**src/rtl/multi_edge_detector.sv**
```systemverilog
// Multi-channel edge detector: per-channel synchroniser, stability filter,
// registered edge pulses, mode-gated capture into a sticky pending flag and a
// saturating edge counter. irq_o is the OR of all pending flags.
module multi_edge_detector #(
  parameter int unsigned NUM_CH      = 4,
  parameter int unsigned SYNC_STAGES = 2,
  parameter int unsigned FILT_CYCLES = 3,
  parameter int unsigned CNT_W       = 8
) (
  input  logic                    clk,
  input  logic                    reset,
  input  logic [NUM_CH-1:0]       a_i,
  input  logic [2*NUM_CH-1:0]     mode_i,
  input  logic [NUM_CH-1:0]       clear_i,
  output logic [NUM_CH-1:0]       rising_edge_o,
  output logic [NUM_CH-1:0]       falling_edge_o,
  output logic [NUM_CH-1:0]       pending_o,
  output logic                    irq_o,
  output logic [NUM_CH*CNT_W-1:0] count_o
);

  // Filter counter only ever reaches FILT_CYCLES-1, so clog2 bits suffice.
  localparam int unsigned     FCW       = (FILT_CYCLES > 1) ? $clog2(FILT_CYCLES) : 1;
  localparam logic [FCW-1:0]  FILT_LAST = FCW'(FILT_CYCLES - 1);
  localparam logic [FCW-1:0]  FC_ONE    = FCW'(1);
  localparam logic [CNT_W-1:0] CNT_MAX  = '1;
  localparam logic [CNT_W-1:0] CNT_ONE  = CNT_W'(1);

  genvar n;
  generate
    for (n = 0; n < NUM_CH; n++) begin : g_ch
      logic [SYNC_STAGES-1:0] sync_q;
      logic                   sync_val;
      logic                   lvl_q;
      logic [FCW-1:0]         fcnt_q;
      logic                   rise_q;
      logic                   fall_q;
      logic                   capture;
      logic                   pend_q;
      logic [CNT_W-1:0]       cnt_q;

      // Synchroniser chain; the last stage is the channel's sync value
      always_ff @(posedge clk or posedge reset) begin
        if (reset) sync_q <= '0;
        else       sync_q <= {sync_q[SYNC_STAGES-2:0], a_i[n]};
      end

      assign sync_val = sync_q[SYNC_STAGES-1];

      // Stability filter: accept a new level after FILT_CYCLES differing samples
      always_ff @(posedge clk or posedge reset) begin
        if (reset) begin
          lvl_q  <= 1'b0;
          fcnt_q <= '0;
          rise_q <= 1'b0;
          fall_q <= 1'b0;
        end else begin
          rise_q <= 1'b0;
          fall_q <= 1'b0;
          if (sync_val == lvl_q) begin
            fcnt_q <= '0;
          end else if (fcnt_q < FILT_LAST) begin
            fcnt_q <= fcnt_q + FC_ONE;
          end else begin
            lvl_q  <= sync_val;
            fcnt_q <= '0;
            rise_q <= sync_val;
            fall_q <= ~sync_val;
          end
        end
      end

      // A pulse counts as an event only if its type is enabled right now
      always_comb begin
        capture = (rise_q & mode_i[2*n]) | (fall_q & mode_i[2*n+1]);
      end

      // Pending flag and saturating counter; a capture outranks a clear
      always_ff @(posedge clk or posedge reset) begin
        if (reset) begin
          pend_q <= 1'b0;
          cnt_q  <= '0;
        end else if (capture) begin
          pend_q <= 1'b1;
          if (clear_i[n])           cnt_q <= CNT_ONE;
          else if (cnt_q != CNT_MAX) cnt_q <= cnt_q + CNT_ONE;
        end else if (clear_i[n]) begin
          pend_q <= 1'b0;
          cnt_q  <= '0;
        end
      end

      assign rising_edge_o[n]              = rise_q;
      assign falling_edge_o[n]             = fall_q;
      assign pending_o[n]                  = pend_q;
      assign count_o[n*CNT_W +: CNT_W]     = cnt_q;
    end
  endgenerate

  // Interrupt straight from the pending registers, no extra stage
  always_comb begin
    irq_o = |pending_o;
  end

endmodule

```
**config.mk**
```make
export PLATFORM = ihp-sg13g2
export DESIGN_NAME = multi_edge_detector
export DESIGN_NICKNAME = d
export VERILOG_FILES = /design/src/rtl/multi_edge_detector.sv
export SDC_FILE = /design/constraint.sdc
export NUM_CORES = 1
export LEC_CHECK = 0
export BUFFER_PORTS_ARGS = -buffer_cell sg13g2_buf_2
export CORE_MARGIN = 20
export CORE_UTILIZATION = 35
export CTS_CLUSTER_DIAMETER = 80
export DETAILED_ROUTE_END_ITERATION = 10
export HOLD_SLACK_MARGIN = 0.12
export PLACE_DENSITY = 0.67
export SYNTH_ARGS = -nofsm -noshare
export SYNTH_HDL_FRONTEND = slang
export SYNTH_SLANG_ARGS = --single-unit
```
**constraint.sdc**
```tcl
create_clock -name clk -period 1.6 [get_ports clk]
set_input_delay 0.08 -clock clk [delete_from_list [all_inputs] [get_ports clk]]
set_output_delay 0.08 -clock clk [all_outputs]
set_load 0.005 [all_outputs]
```
* Word-level counts from Yosys, hierarchy flattened *
Index checks and enable logic that the tools add are counted.

word-level totals
  flip-flop bits (word level) = 64
  bits of input ports = 18
  output and inout bits = 45
  logic and storage cells = 137

cells by class
  $add $sub $neg = 8
  order comparisons = 4
  eq/ne operators = 8
  multiplexer cells = 48
  bitwise operators = 24
  reductions and logical operators = 17

operators by type and width
  operator               number
  $mux W8                16
  $add A8 B1 Y8 const B  4
  $ne A8 B8 Y1 const B   4
  $mux W1                24
  $mux W2                8
  $reduce_and A2 Y1      8
  $reduce_bool A2 Y1     8
  $not A1 Y1             12
  $add A2 B1 Y2 const B  4
  $and A1 B1 Y1          8
  $lt A2 B2 Y1 const B   4
  $eq A1 B1 Y1           4
  $or A1 B1 Y1           4
  $reduce_or A4 Y1       1

* Longest topological paths before layout *
Gate-level depths: netlist of the first run.

  word-level depth = 4
  mapped depth = 5
  gate-level depth less buffers = 4

* Least setup slack after synthesis of the first run *
No wires, ideal clock.

  path type = reg-to-reg
  start = reg g_ch[0].cnt_q[1]
  end = reg g_ch[0].cnt_q[6]
  arrival = 806 ps
  data required time = 1,483 ps
  setup slack = 678 ps
  stages on the path, launching flop included = 5
  buffers on the path = 0
  cells stage by stage = dfrbpq_1 -> nand4_1 -> nor3_2 -> mux2_1 -> and2_1

on the way
  cells in the longest elaborated chain, start to end = 4
  elaborated cells between the ends (all ways) = 7
  classes of those cells = 1 x add/sub; 1 x eq/ne; 3 x mux; 2 x reduce/logical

ends and longest elaborated chain
  what                    line  source
  start, declared         40    logic [CNT_W-1:0] cnt_q;
  start signal, assigned  86    else if (cnt_q != CNT_MAX) cnt_q <= cnt_q + CNT_ONE;
  $add A8 B1 Y8           86
  $mux W8                 86
  $mux W8                 85    if (clear_i[n]) cnt_q <= CNT_ONE;
  $mux W8                 83    end else if (capture) begin

Several ways; a longest one is shown, not always the timed one. The select of a mux whose other input is x is not followed.
A chain may end at the register's enable or synchronous reset.

* Worst setup path in the final report of the first run *
  start = reg g_ch[3].fall_q
  end = reg g_ch[3].pend_q

on the way
  cells in the longest elaborated chain, start to end = 3
  elaborated cells between the ends (all ways) = 4
  classes of those cells = 1 x mux; 2 x bitwise; 1 x reduce/logical

ends and longest elaborated chain
  what                                           line  source
  start, declared                                37    logic fall_q;
  start signal, assigned                         68    fall_q <= ~sync_val;
  $and A1 B1 Y1 *                                75    capture = (rise_q & mode_i[2*n]) | (fall_q & mode_i[2*n+1]);
  $or A1 B1 Y1 *                                 75
  $mux W1 or $reduce_bool A2 Y1 (tied branches)  --
  end signal, assigned                           81    pend_q <= 1'b0;
  end signal, assigned                           84    pend_q <= 1'b1;
  end signal, assigned                           88    pend_q <= 1'b0;
  end, declared                                  39    logic pend_q;

Every way passes the cells marked *; elsewhere a longest branch is shown, timed or not.

==> flow_metrics.tcl, run 1 <==
set metrics [dict create \
    wl_per_cell_um 24.0 \
    num_vias 2174 \
    drv_fanout 1 \
    syn_nets 297 \
    syn_area_mm2 0.00509 \
    tightest_slew_ns 0.415 \
    ff2ff_path_depth 3 \
    critical_path_peak_fanout 7 \
    yosys_most_used_dff "dfrbpq_1" \
    r2r-start "g_ch[3].fall_q$_DFF_PP0_" \
    yosys_register_bits 64 \
    synth_area_per_cell_um2 18.2 \
    synth_cell_types 24 \
    path_cells "a22oi_1 > dlygate4sd3_1 > o21ai_1" \
    status "complete, but fails checks" \
    cp.required_ns 1.81 \
    fin_skew_ns 0.00508 \
    yosysTopAreaCellShare_pct 61.7 \
    p_sw_uw 707 \
    fin_nets 391 \
    routabilityCongestion 0.522 \
    num_rows 31 \
    critPathArrivalTime_ns 1.26 \
    layout-drive-gt1-share_pct 22.6 \
    slowest_stage "dlygate4sd3_1" \
    p_int_uw 3370 \
    crit_path_end "g_ch[3].pend_q$_DFFE_PP0P_" \
    swShare_pct 17.3 \
    grt_setup_unrepaired "false" \
    slew_headroom_pct 83.5 \
    tritoncts "built" \
    coreArea_mm2 0.0141 \
    ant_nets 0 \
    multiInputGateArea_mm2 0.00169 \
    p_comb_share_pct 8.5 \
    routed_wl_mm 8.90 \
    cts_resized 0 \
    synth_area_leaders "dfrbpq_1, nor3_1, a21oi_1, nor2_1, inv_1" \
    cp_num_buf_inv 1 \
    detail_route.vias_per_cell 5.86 \
    post-cts-setup-buffer-count 0 \
    r2r-end "g_ch[3].pend_q$_DFFE_PP0P_" \
    path_class "reg2reg" \
    initial_core_util_pct 36.2 \
    ys_seq_area_share_pct 61.7 \
    ir_worst_vdd_mv 5.49 \
    grt_first_pass_wirelength_mm 14.2 \
    clockPowerShare_pct 28.9 \
    setup_viol 0 \
    cpPeakStageDelay_ns 0.47 \
    timing.final.crit_share_pct 65.8 \
    cts.clk_slew.worst_paths_ns 0.03 \
    synth.most_common_cell "dfrbpq_1" \
    end_kind "flop" \
    fill_cells 829 \
    p_leak_uw 0.525 \
    cts.path.max_buffers 2 \
    startpoint_type "flop" \
    yosys_warnings 1 \
    cp-startpoint "g_ch[3].fall_q$_DFF_PP0_" \
    drc_errors 0 \
    critPathTopFamily "buffers and inverters" \
    antenna_found_initial 0 \
    dp_hpwl_mm 6.70 \
    num_io_pins 63 \
    power.density_mw_per_mm2 652 \
    insertion_delay_ns 0.33 \
    timing.final.hold_violations 0 \
    maxCapViolCount 0 \
    seq_area_mm2 0.00314 \
    htree_levels 4 \
    grt.overflow.total 0 \
    grt_max_degree 17 \
    worst-path-stages 3 \
    period_minus_slack_ns 1.05 \
    drv_slew 0 \
    grt_usage_pct 4.94 \
    yosysTopAreaCell "dfrbpq_1" \
    first_pass_iters 4 \
    die_h_um 161 \
    hp-class "in2reg" \
    utilization_pct 44.6 \
    die-width_um 161 \
    r2r_setup_slack_ns 0.55 \
    synth_common_cells "dfrbpq_1, nor3_1, inv_1" \
    violations "max-fanout violations" \
    die_area_mm2 0.0258 \
    cts_buffers 17 \
    cts_root_buf "buf_4" \
    finalSetupTns_ns 0 \
    portBuffers 62 \
    synthCells 279 \
    cts_sinks 64 \
    drt_iter0_markers 116 \
    p_seq_share_pct 62.6 \
    grt_pass1_vias 2232 \
    tapCellCount 0 \
    area_delta_synth_final_pct 23.2 \
    max_freq_ghz 0.950 \
    num_antenna_cells 0 \
]
## layout by cell type, fill, tap and decap left out
cell / instances
nor4_1: 2
nand4_1: 4
and4_1: 6
nand2_1: 17
and2_1: 12
dfrbpq_1: 64
nor3_2: 3
a22oi_1: 5
buf_2: 63
inv_1: 26
nand3b_1: 2
dlygate4sd3_1: 15
mux2_1: 4
buf_8: 16
xnor2_1: 4
buf_4: 1
mux2_2: 1
a21oi_1: 23
nand2b_1: 4
and3_1: 7
o21ai_1: 14
a221oi_1: 1
nor2b_1: 8
buf_1: 12
nand3_1: 5
nor2_1: 20
nor3_1: 32
## worst min-delay path by stage
stage                     cells past startpoint  slack [ns]  startpoint                      endpoint
after floorplan                               0        0.11      a_i[0]   g_ch[0].sync_q[0]$_DFF_PP0_
after global routing                          4        0.16   mode_i[6]  g_ch[3].cnt_q[0]$_DFFE_PP0P_
after detailed placement                      1        0.17      a_i[0]   g_ch[0].sync_q[0]$_DFF_PP0_
after global placement                        1        0.17      a_i[0]   g_ch[0].sync_q[0]$_DFF_PP0_
after CTS                                     4        0.14   mode_i[6]  g_ch[3].cnt_q[0]$_DFFE_PP0P_
final                                         4        0.16   mode_i[4]  g_ch[2].cnt_q[0]$_DFFE_PP0P_
## layout make-up
| type | count | share of cell area (%) |
|---|---|---|
| Timing Repair Buffer | 90 | 14.4 |
| Clock buffer | 17 | 6.26 |
| Inverter | 26 | 2.26 |
| Sequential cell | 64 | 50.0 |
| Multi-Input combinational cell | 174 | 27.0 |
## sequential cells by signal, summed over array words and instances, names as in the netlist
| signal | count |
|---|---|
| g_ch.cnt_q | 32 |
| g_ch.fall_q | 4 |
| g_ch.fcnt_q | 8 |
| g_ch.lvl_q | 4 |
| g_ch.pend_q | 4 |
| g_ch.rise_q | 4 |
| g_ch.sync_q | 8 |
## power by group through the flow
| stage | Sequential, µW | Combinational, µW | Clock (µW) |
|---|---|---|---|
| 2_1_floorplan | 2550 | 205 | 0 |
| 3_3_place_gp | 2570 | 316 | 0 |
| 3_5_place_dp | 2580 | 321 | 0 |
| 4_1_cts | 2560 | 352 | 1220 |
| 5_1_grt | 2570 | 393 | 1290 |
| 6_report | 2560 | 346 | 1180 |
## worst reg2reg max path, stage delays in order, from the launching register on
cell,delay (ns)
dfrbpq_1,0.18
a22oi_1,0.24
dlygate4sd3_1,0.47
o21ai_1,0.04
## per-stage QoR
stage          power, µW  std cells  worst slack [ns]  hold slack (ns)  area (µm²)
2_1_floorplan       2760        279             0.191            0.112        5090
3_3_place_gp        2880        339             0.597            0.171        5630
3_5_place_dp        2900        339             0.584            0.171        5630
4_1_cts             4130        371             0.564            0.141        6270
5_1_grt             4250        371             0.461            0.158        6270
6_report            4080        371             0.547            0.161        6270
## layer usage
metal,wire (µm),track usage (%)
Metal2,4850,12.4
Metal3,3980,7.91
Metal4,73,0
Metal5,0,0
## logic make-up after synthesis
group	Yosys count	share of synthesized area [%]
flops	64	61.7
mux	5	1.82
buf+inv	41	5.07
simple gates	122	22.4
xor+xnor	4	1.14
compound gates	43	7.95
## what timing repair did
item                                    4_1_cts  5_1_grt
hold buffers                                 15        0
endpoints found under the hold margin        43        0
endpoints found under the setup margin        0        0
(Power assumes the default switching activity.)
==> inputs of run 2 (changes only) <==
Settings changed: PLACE_DENSITY 0.67 to 0.69.
Clock period 1.6 ns to 0.9 ns, I/O delays scaled along.
==> run 2 against run 1 <==
Compared with the run above: the flow finishes with violations (max-fanout violations, negative setup slack); global-route usage increased by 0.16 points; via count increased by 12%; cell area increased by 12%; die area unchanged; non-clock buffer count increased by 63; critical endpoint is now g_ch[1].cnt_q[6]$_DFFE_PP0P_; sequential cell count unchanged; largest cell class unchanged; combinational power increased by 110%.
==> flow_metrics.tcl, run 2 (synthesis gave the netlist of run 1 again) <==
set metrics [dict create \
    cp.required_ns 1.11 \
    setup_viol 3 \
    num_vias 2438 \
    grt_setup_unrepaired "true" \
    r2r-end "g_ch[1].cnt_q[6]$_DFFE_PP0P_" \
    cts_root_buf "buf_4" \
    fin_total_pwr_uw 7600 \
    initial_core_util_pct 36.2 \
    portBuffers 62 \
    coreArea_mm2 0.0141 \
    utilization_pct 49.8 \
    wl_per_cell_um 22.0 \
    place_area_mm2 0.00599 \
    fin_nets 454 \
    cts_buffers 17 \
    antenna_found_initial 0 \
    grt_first_pass_wirelength_mm 14.9 \
    layout_common_cells "buf_1, buf_2, dfrbpq_1, nor3_1, inv_1" \
    grt_use_metal3_pct 7.77 \
    startpoint_type "flop" \
    end_kind "flop" \
    num_io_pins 63 \
    tritoncts "built" \
    maxCapViolCount 0 \
    routabilityCongestion 0.519 \
    die-width_um 161 \
    status "complete, but fails checks" \
    clockPowerShare_pct 30.5 \
    layout_commonest_cell "buf_1" \
    first_pass_iters 4 \
    die_h_um 161 \
    period_minus_slack_ns 0.909 \
    grt_pass1_vias 2410 \
    fill_cells 818 \
    p_seq_share_pct 59.7 \
    use_metal2_pct 13.3 \
    busiest_layer "Metal2" \
    drc_errors 0 \
    timing.final.crit_share_pct 101 \
    r2r-start "g_ch[1].cnt_q[0]$_DFFE_PP0P_" \
    p_comb_share_pct 9.8 \
    tapCellCount 0 \
    seq_area_mm2 0.00315 \
    drv_slew 0 \
    p_leak_uw 0.483 \
    drt_iter0_markers 75 \
    multiInputGateArea_mm2 0.00179 \
    routed_wl_mm 9.85 \
    ir_worst_vdd_mv 11.9 \
    crit_path_end "g_ch[1].cnt_q[6]$_DFFE_PP0P_" \
    top_register "g_ch.cnt_q" \
    violations "max-fanout violations, negative setup slack" \
    num_antenna_cells 0 \
    cts_sinks 64 \
    grt_usage_pct 5.11 \
    p_sw_uw 1340 \
    ant_nets 0 \
    power.density_mw_per_mm2 1080 \
    metal4_usage_pct 0 \
    cp-startpoint "g_ch[1].cnt_q[0]$_DFFE_PP0P_" \
    htree_levels 4 \
    dp_hpwl_mm 7.14 \
    path_class "reg2reg" \
    drv_fanout 1 \
    timing.final.hold_violations 0 \
    detail_route.vias_per_cell 5.44 \
    cts.path.max_buffers 2 \
    fin_skew_ns 0.00318 \
    largest_reg_flops 32 \
    critical_path_peak_fanout 3 \
    die_area_mm2 0.0258 \
    p_int_uw 6250 \
    r2r_setup_slack_ns -0.009 \
    finalInstanceArea_mm2 0.00701 \
    slew_headroom_pct 90.0 \
    max_freq_ghz 1.10 \
    critPathArrivalTime_ns 1.12 \
    reg.largest.list "g_ch.cnt_q (32), g_ch.fcnt_q (8), g_ch.sync_q (8)" \
    grt.overflow.total 0 \
    layout-drive-gt1-share_pct 29.0 \
    ff2ff_path_depth 4 \
    insertion_delay_ns 0.33 \
    hp-class "in2reg" \
    area_delta_synth_final_pct 37.7 \
    num_rows 31 \
    tightest_slew_ns 0.250 \
    grt_max_degree 17 \
    cts.clk_slew.worst_paths_ns 0.03 \
    swShare_pct 17.7 \
    layout_setup_ws_ns -0.00923 \
]
[run 2: per-stage QoR]
step / worst slack [ns] / setup TNS, ns / hold slack (ns) / std cells
after global placement: 0.00641 / 0 / 0.137 / 384
after detailed placement: -0.0125 / -0.0125 / 0.136 / 384
after floorplan: 0.00171 / 0 / 0.0772 / 279
after CTS: 0.000174 / 0 / 0.122 / 431
final: -0.00923 / -0.0177 / 0.177 / 448
after global routing: -0.0660 / -0.688 / 0.147 / 448
[run 2: worst min-delay path by stage]
| stage | startpoint | to | slack (ns) | cells after the start |
|---|---|---|---|---|
| 2_1_floorplan | a_i[0] | g_ch[0].sync_q[0]$_DFF_PP0_ | 0.08 | 0 |
| 3_3_place_gp | a_i[2] | g_ch[2].sync_q[0]$_DFF_PP0_ | 0.14 | 1 |
| 3_5_place_dp | a_i[1] | g_ch[1].sync_q[0]$_DFF_PP0_ | 0.14 | 1 |
| 4_1_cts | mode_i[7] | g_ch[3].pend_q$_DFFE_PP0P_ | 0.12 | 4 |
| 5_1_grt | a_i[1] | g_ch[1].sync_q[0]$_DFF_PP0_ | 0.15 | 2 |
| 6_report | a_i[2] | g_ch[2].sync_q[0]$_DFF_PP0_ | 0.18 | 2 |
[run 2: repair_timing]
item                                    4_1_cts  5_1_grt
pin swaps                                     5       14
resized for setup                             1       35
setup buffers                                 1       17
endpoints found under the setup margin        3       25
hold buffers                                 15        0
endpoints found under the hold margin        53        0
[run 2: final cells by class]
class	count	area share (%)
sequential	64	45.0
multi-input combinational	174	25.6
timing repair buffer	153	20.2
clock buffer	31	7.04
inverter	26	2.25
[run 2: critical path: stages, from the launching register on]
cell and delay, ns:
dfrbpq_1 0.19, nand4_1 0.21, nor3_2 0.14, mux2_1 0.19, and2_1 0.07
[run 2: power groups by stage]
stage,registers (µW),clock network [µW],logic (µW)
final,4540,2320,742
after global routing,4560,2480,841
after CTS,4520,2370,698
after detailed placement,4560,0,647
after global placement,4550,0,622
after floorplan,4530,0,364
[run 2: metal layers]
layer	share of wire [%]	wire, µm	vias up
Metal1	-	-	1328
Metal2	56	5490	1063
Metal3	41	4040	47
Metal4	3.2	320	0
Metal5	0	0	-
==> inputs of run 3 (changes only) <==
Settings changed: TNS_END_PERCENT from default to 20.
==> run 3 against run 2 <==
Compared with the run above: the run ends with negative hold slack, max-fanout violations, negative setup slack unresolved; cell area is 4.4% lower; die area unchanged; cell count down 8.3%; non-clock buffer count decreased by 23; highest routed layer unchanged; via count down 3.4%; global-route usage grew 0.069 points.
==> flow_metrics.tcl, run 3 (synthesis gave the netlist of run 1 again) <==
set metrics [dict create \
    slew_headroom_pct 90.9 \
    hold_ws_ns -0.102 \
    drt_iter0_markers 85 \
    tapCellCount 0 \
    layout_common_cells "buf_2, dfrbpq_1, buf_1, nor3_1, inv_1" \
    drc_errors 0 \
    cts_buffers 17 \
    maxCapViolCount 0 \
    cts_root_buf "buf_4" \
    violations "negative hold slack, max-fanout violations, negative setup slack" \
    grt_pass1_vias 2353 \
    insertion_delay_ns 0.33 \
    initial_core_util_pct 36.2 \
    first_pass_iters 4 \
    routabilityCongestion 0.514 \
    place_area_mm2 0.00599 \
    status "complete, but fails checks" \
    die_area_mm2 0.0258 \
    hp-class "in2reg" \
    p_leak_uw 0.503 \
    wl_metal3_mm 4.10 \
    period_minus_slack_ns 0.915 \
    detail_route.vias_per_cell 5.73 \
    area_delta_synth_final_pct 31.7 \
    drv_fanout 1 \
    portBuffers 62 \
    r2r-start "g_ch[0].cnt_q[3]$_DFFE_PP0P_" \
    min_from "clear_i[0]" \
    grt_first_pass_wirelength_mm 15.1 \
    layout_commonest_cell "buf_2" \
    cp-startpoint "g_ch[0].cnt_q[3]$_DFFE_PP0P_" \
    die-width_um 161 \
    cts.clk_slew.worst_paths_ns 0.03 \
    cts_hold_buffers 13 \
    finalSetupTns_ns -0.0248 \
    coreArea_mm2 0.0141 \
    timing.final.crit_share_pct 102 \
    layout-drive-gt1-share_pct 27.7 \
    power.density_mw_per_mm2 1090 \
    end_kind "flop" \
    critPathArrivalTime_ns 1.13 \
    ir_worst_vdd_mv 10.0 \
    grt_usage_pct 5.18 \
    tightest_slew_ns 0.229 \
    tritoncts "built" \
    ant_nets 0 \
    dp_hpwl_mm 7.26 \
    fill_cells 808 \
    largest_reg_flops 32 \
    top_register "g_ch.cnt_q" \
    timing.final.hold_violations 5 \
    path_class "reg2reg" \
    fin_nets 431 \
    max_freq_ghz 1.09 \
    cts_sinks 64 \
    num_rows 31 \
    num_io_pins 63 \
    cts.path.max_buffers 2 \
    grt_setup_unrepaired "true" \
    finalInstanceArea_mm2 0.00670 \
    antenna_found_initial 0 \
    wl_metal4_um 125 \
    layout_setup_ws_ns -0.0146 \
    routed_wl_mm 9.60 \
    grt_max_degree 17 \
    startpoint_type "flop" \
    htree_levels 4 \
    wl_per_cell_um 23.4 \
    num_antenna_cells 0 \
    die_h_um 161 \
    setup_viol 4 \
    r2r_setup_slack_ns -0.01 \
    cp.required_ns 1.12 \
    grt.overflow.total 0 \
    critical_path_peak_fanout 2 \
    reg.largest.list "g_ch.cnt_q (32), g_ch.fcnt_q (8), g_ch.sync_q (8)" \
    wl_metal2_mm 5.38 \
    fin_skew_ns 0.00278 \
    drv_slew 0 \
    num_vias 2356 \
]
## run 3: worst paths after layout
check / endpoint / cells after the start
min reg2reg: g_ch[0].sync_q[1]$_DFF_PP0_ / 0
min in group asynchronous: g_ch[3].cnt_q[3]$_DFFE_PP0P_ / 3
min: g_ch[0].cnt_q[7]$_DFFE_PP0P_ / 2
max: g_ch[0].cnt_q[6]$_DFFE_PP0P_ / 5
max reg2reg: g_ch[0].cnt_q[6]$_DFFE_PP0P_ / 5
max in group asynchronous: g_ch[0].pend_q$_DFFE_PP0P_ / 5
## run 3: layer usage
layer	track usage, %	vias to the layer above	part of all wire, %
Metal5	0	-	0
Metal4	0	0	1.3
Metal3	7.93	30	43
Metal1	-	1267	-
Metal2	13.4	1059	56
## run 3: report_power, final
group / switching [µW] / internal [µW]
registers: 159 / 4360
logic: 349 / 341
clock network: 756 / 1340
## run 3: worst max-delay path: stages, from the launching register on
cell      delay [ns]
dfrbpq_1        0.18
nand4_1         0.14
buf_2           0.13
nor3_2          0.10
mux2_1          0.19
and2_1          0.07
## run 3: area by class of cell
class,instances,area (µm²),share of cell area [%]
Timing Repair Buffer,130,1260,18.9
Multi-Input combinational cell,174,1750,26.1
Inverter,26,143,2.14
Sequential cell,64,3150,47.0
Clock buffer,17,392,5.85
## run 3: repair_timing
item / 4_1_cts / 5_1_grt
endpoints found under the setup margin: 6 / 26
resized for setup: 2 / 20
setup buffers: 1 / 3
hold endpoints to repair: 45 / 9
pin swaps: 4 / 7
## run 3: stage by stage
stage                     hold slack (ns)  worst slack (ns)  cells  utilization, %  total power, µW
after floorplan                    0.0772           -0.0223    279               -             4890
after global placement              0.136           -0.0159    377            42.6             5180
after detailed placement            0.137           -0.0350    377            42.6             5210
after CTS                          -0.119          -0.00155    408            47.0             7360
after global routing               -0.126           -0.0728    411            47.6             7600
final                              -0.102           -0.0146    411            47.6             7300
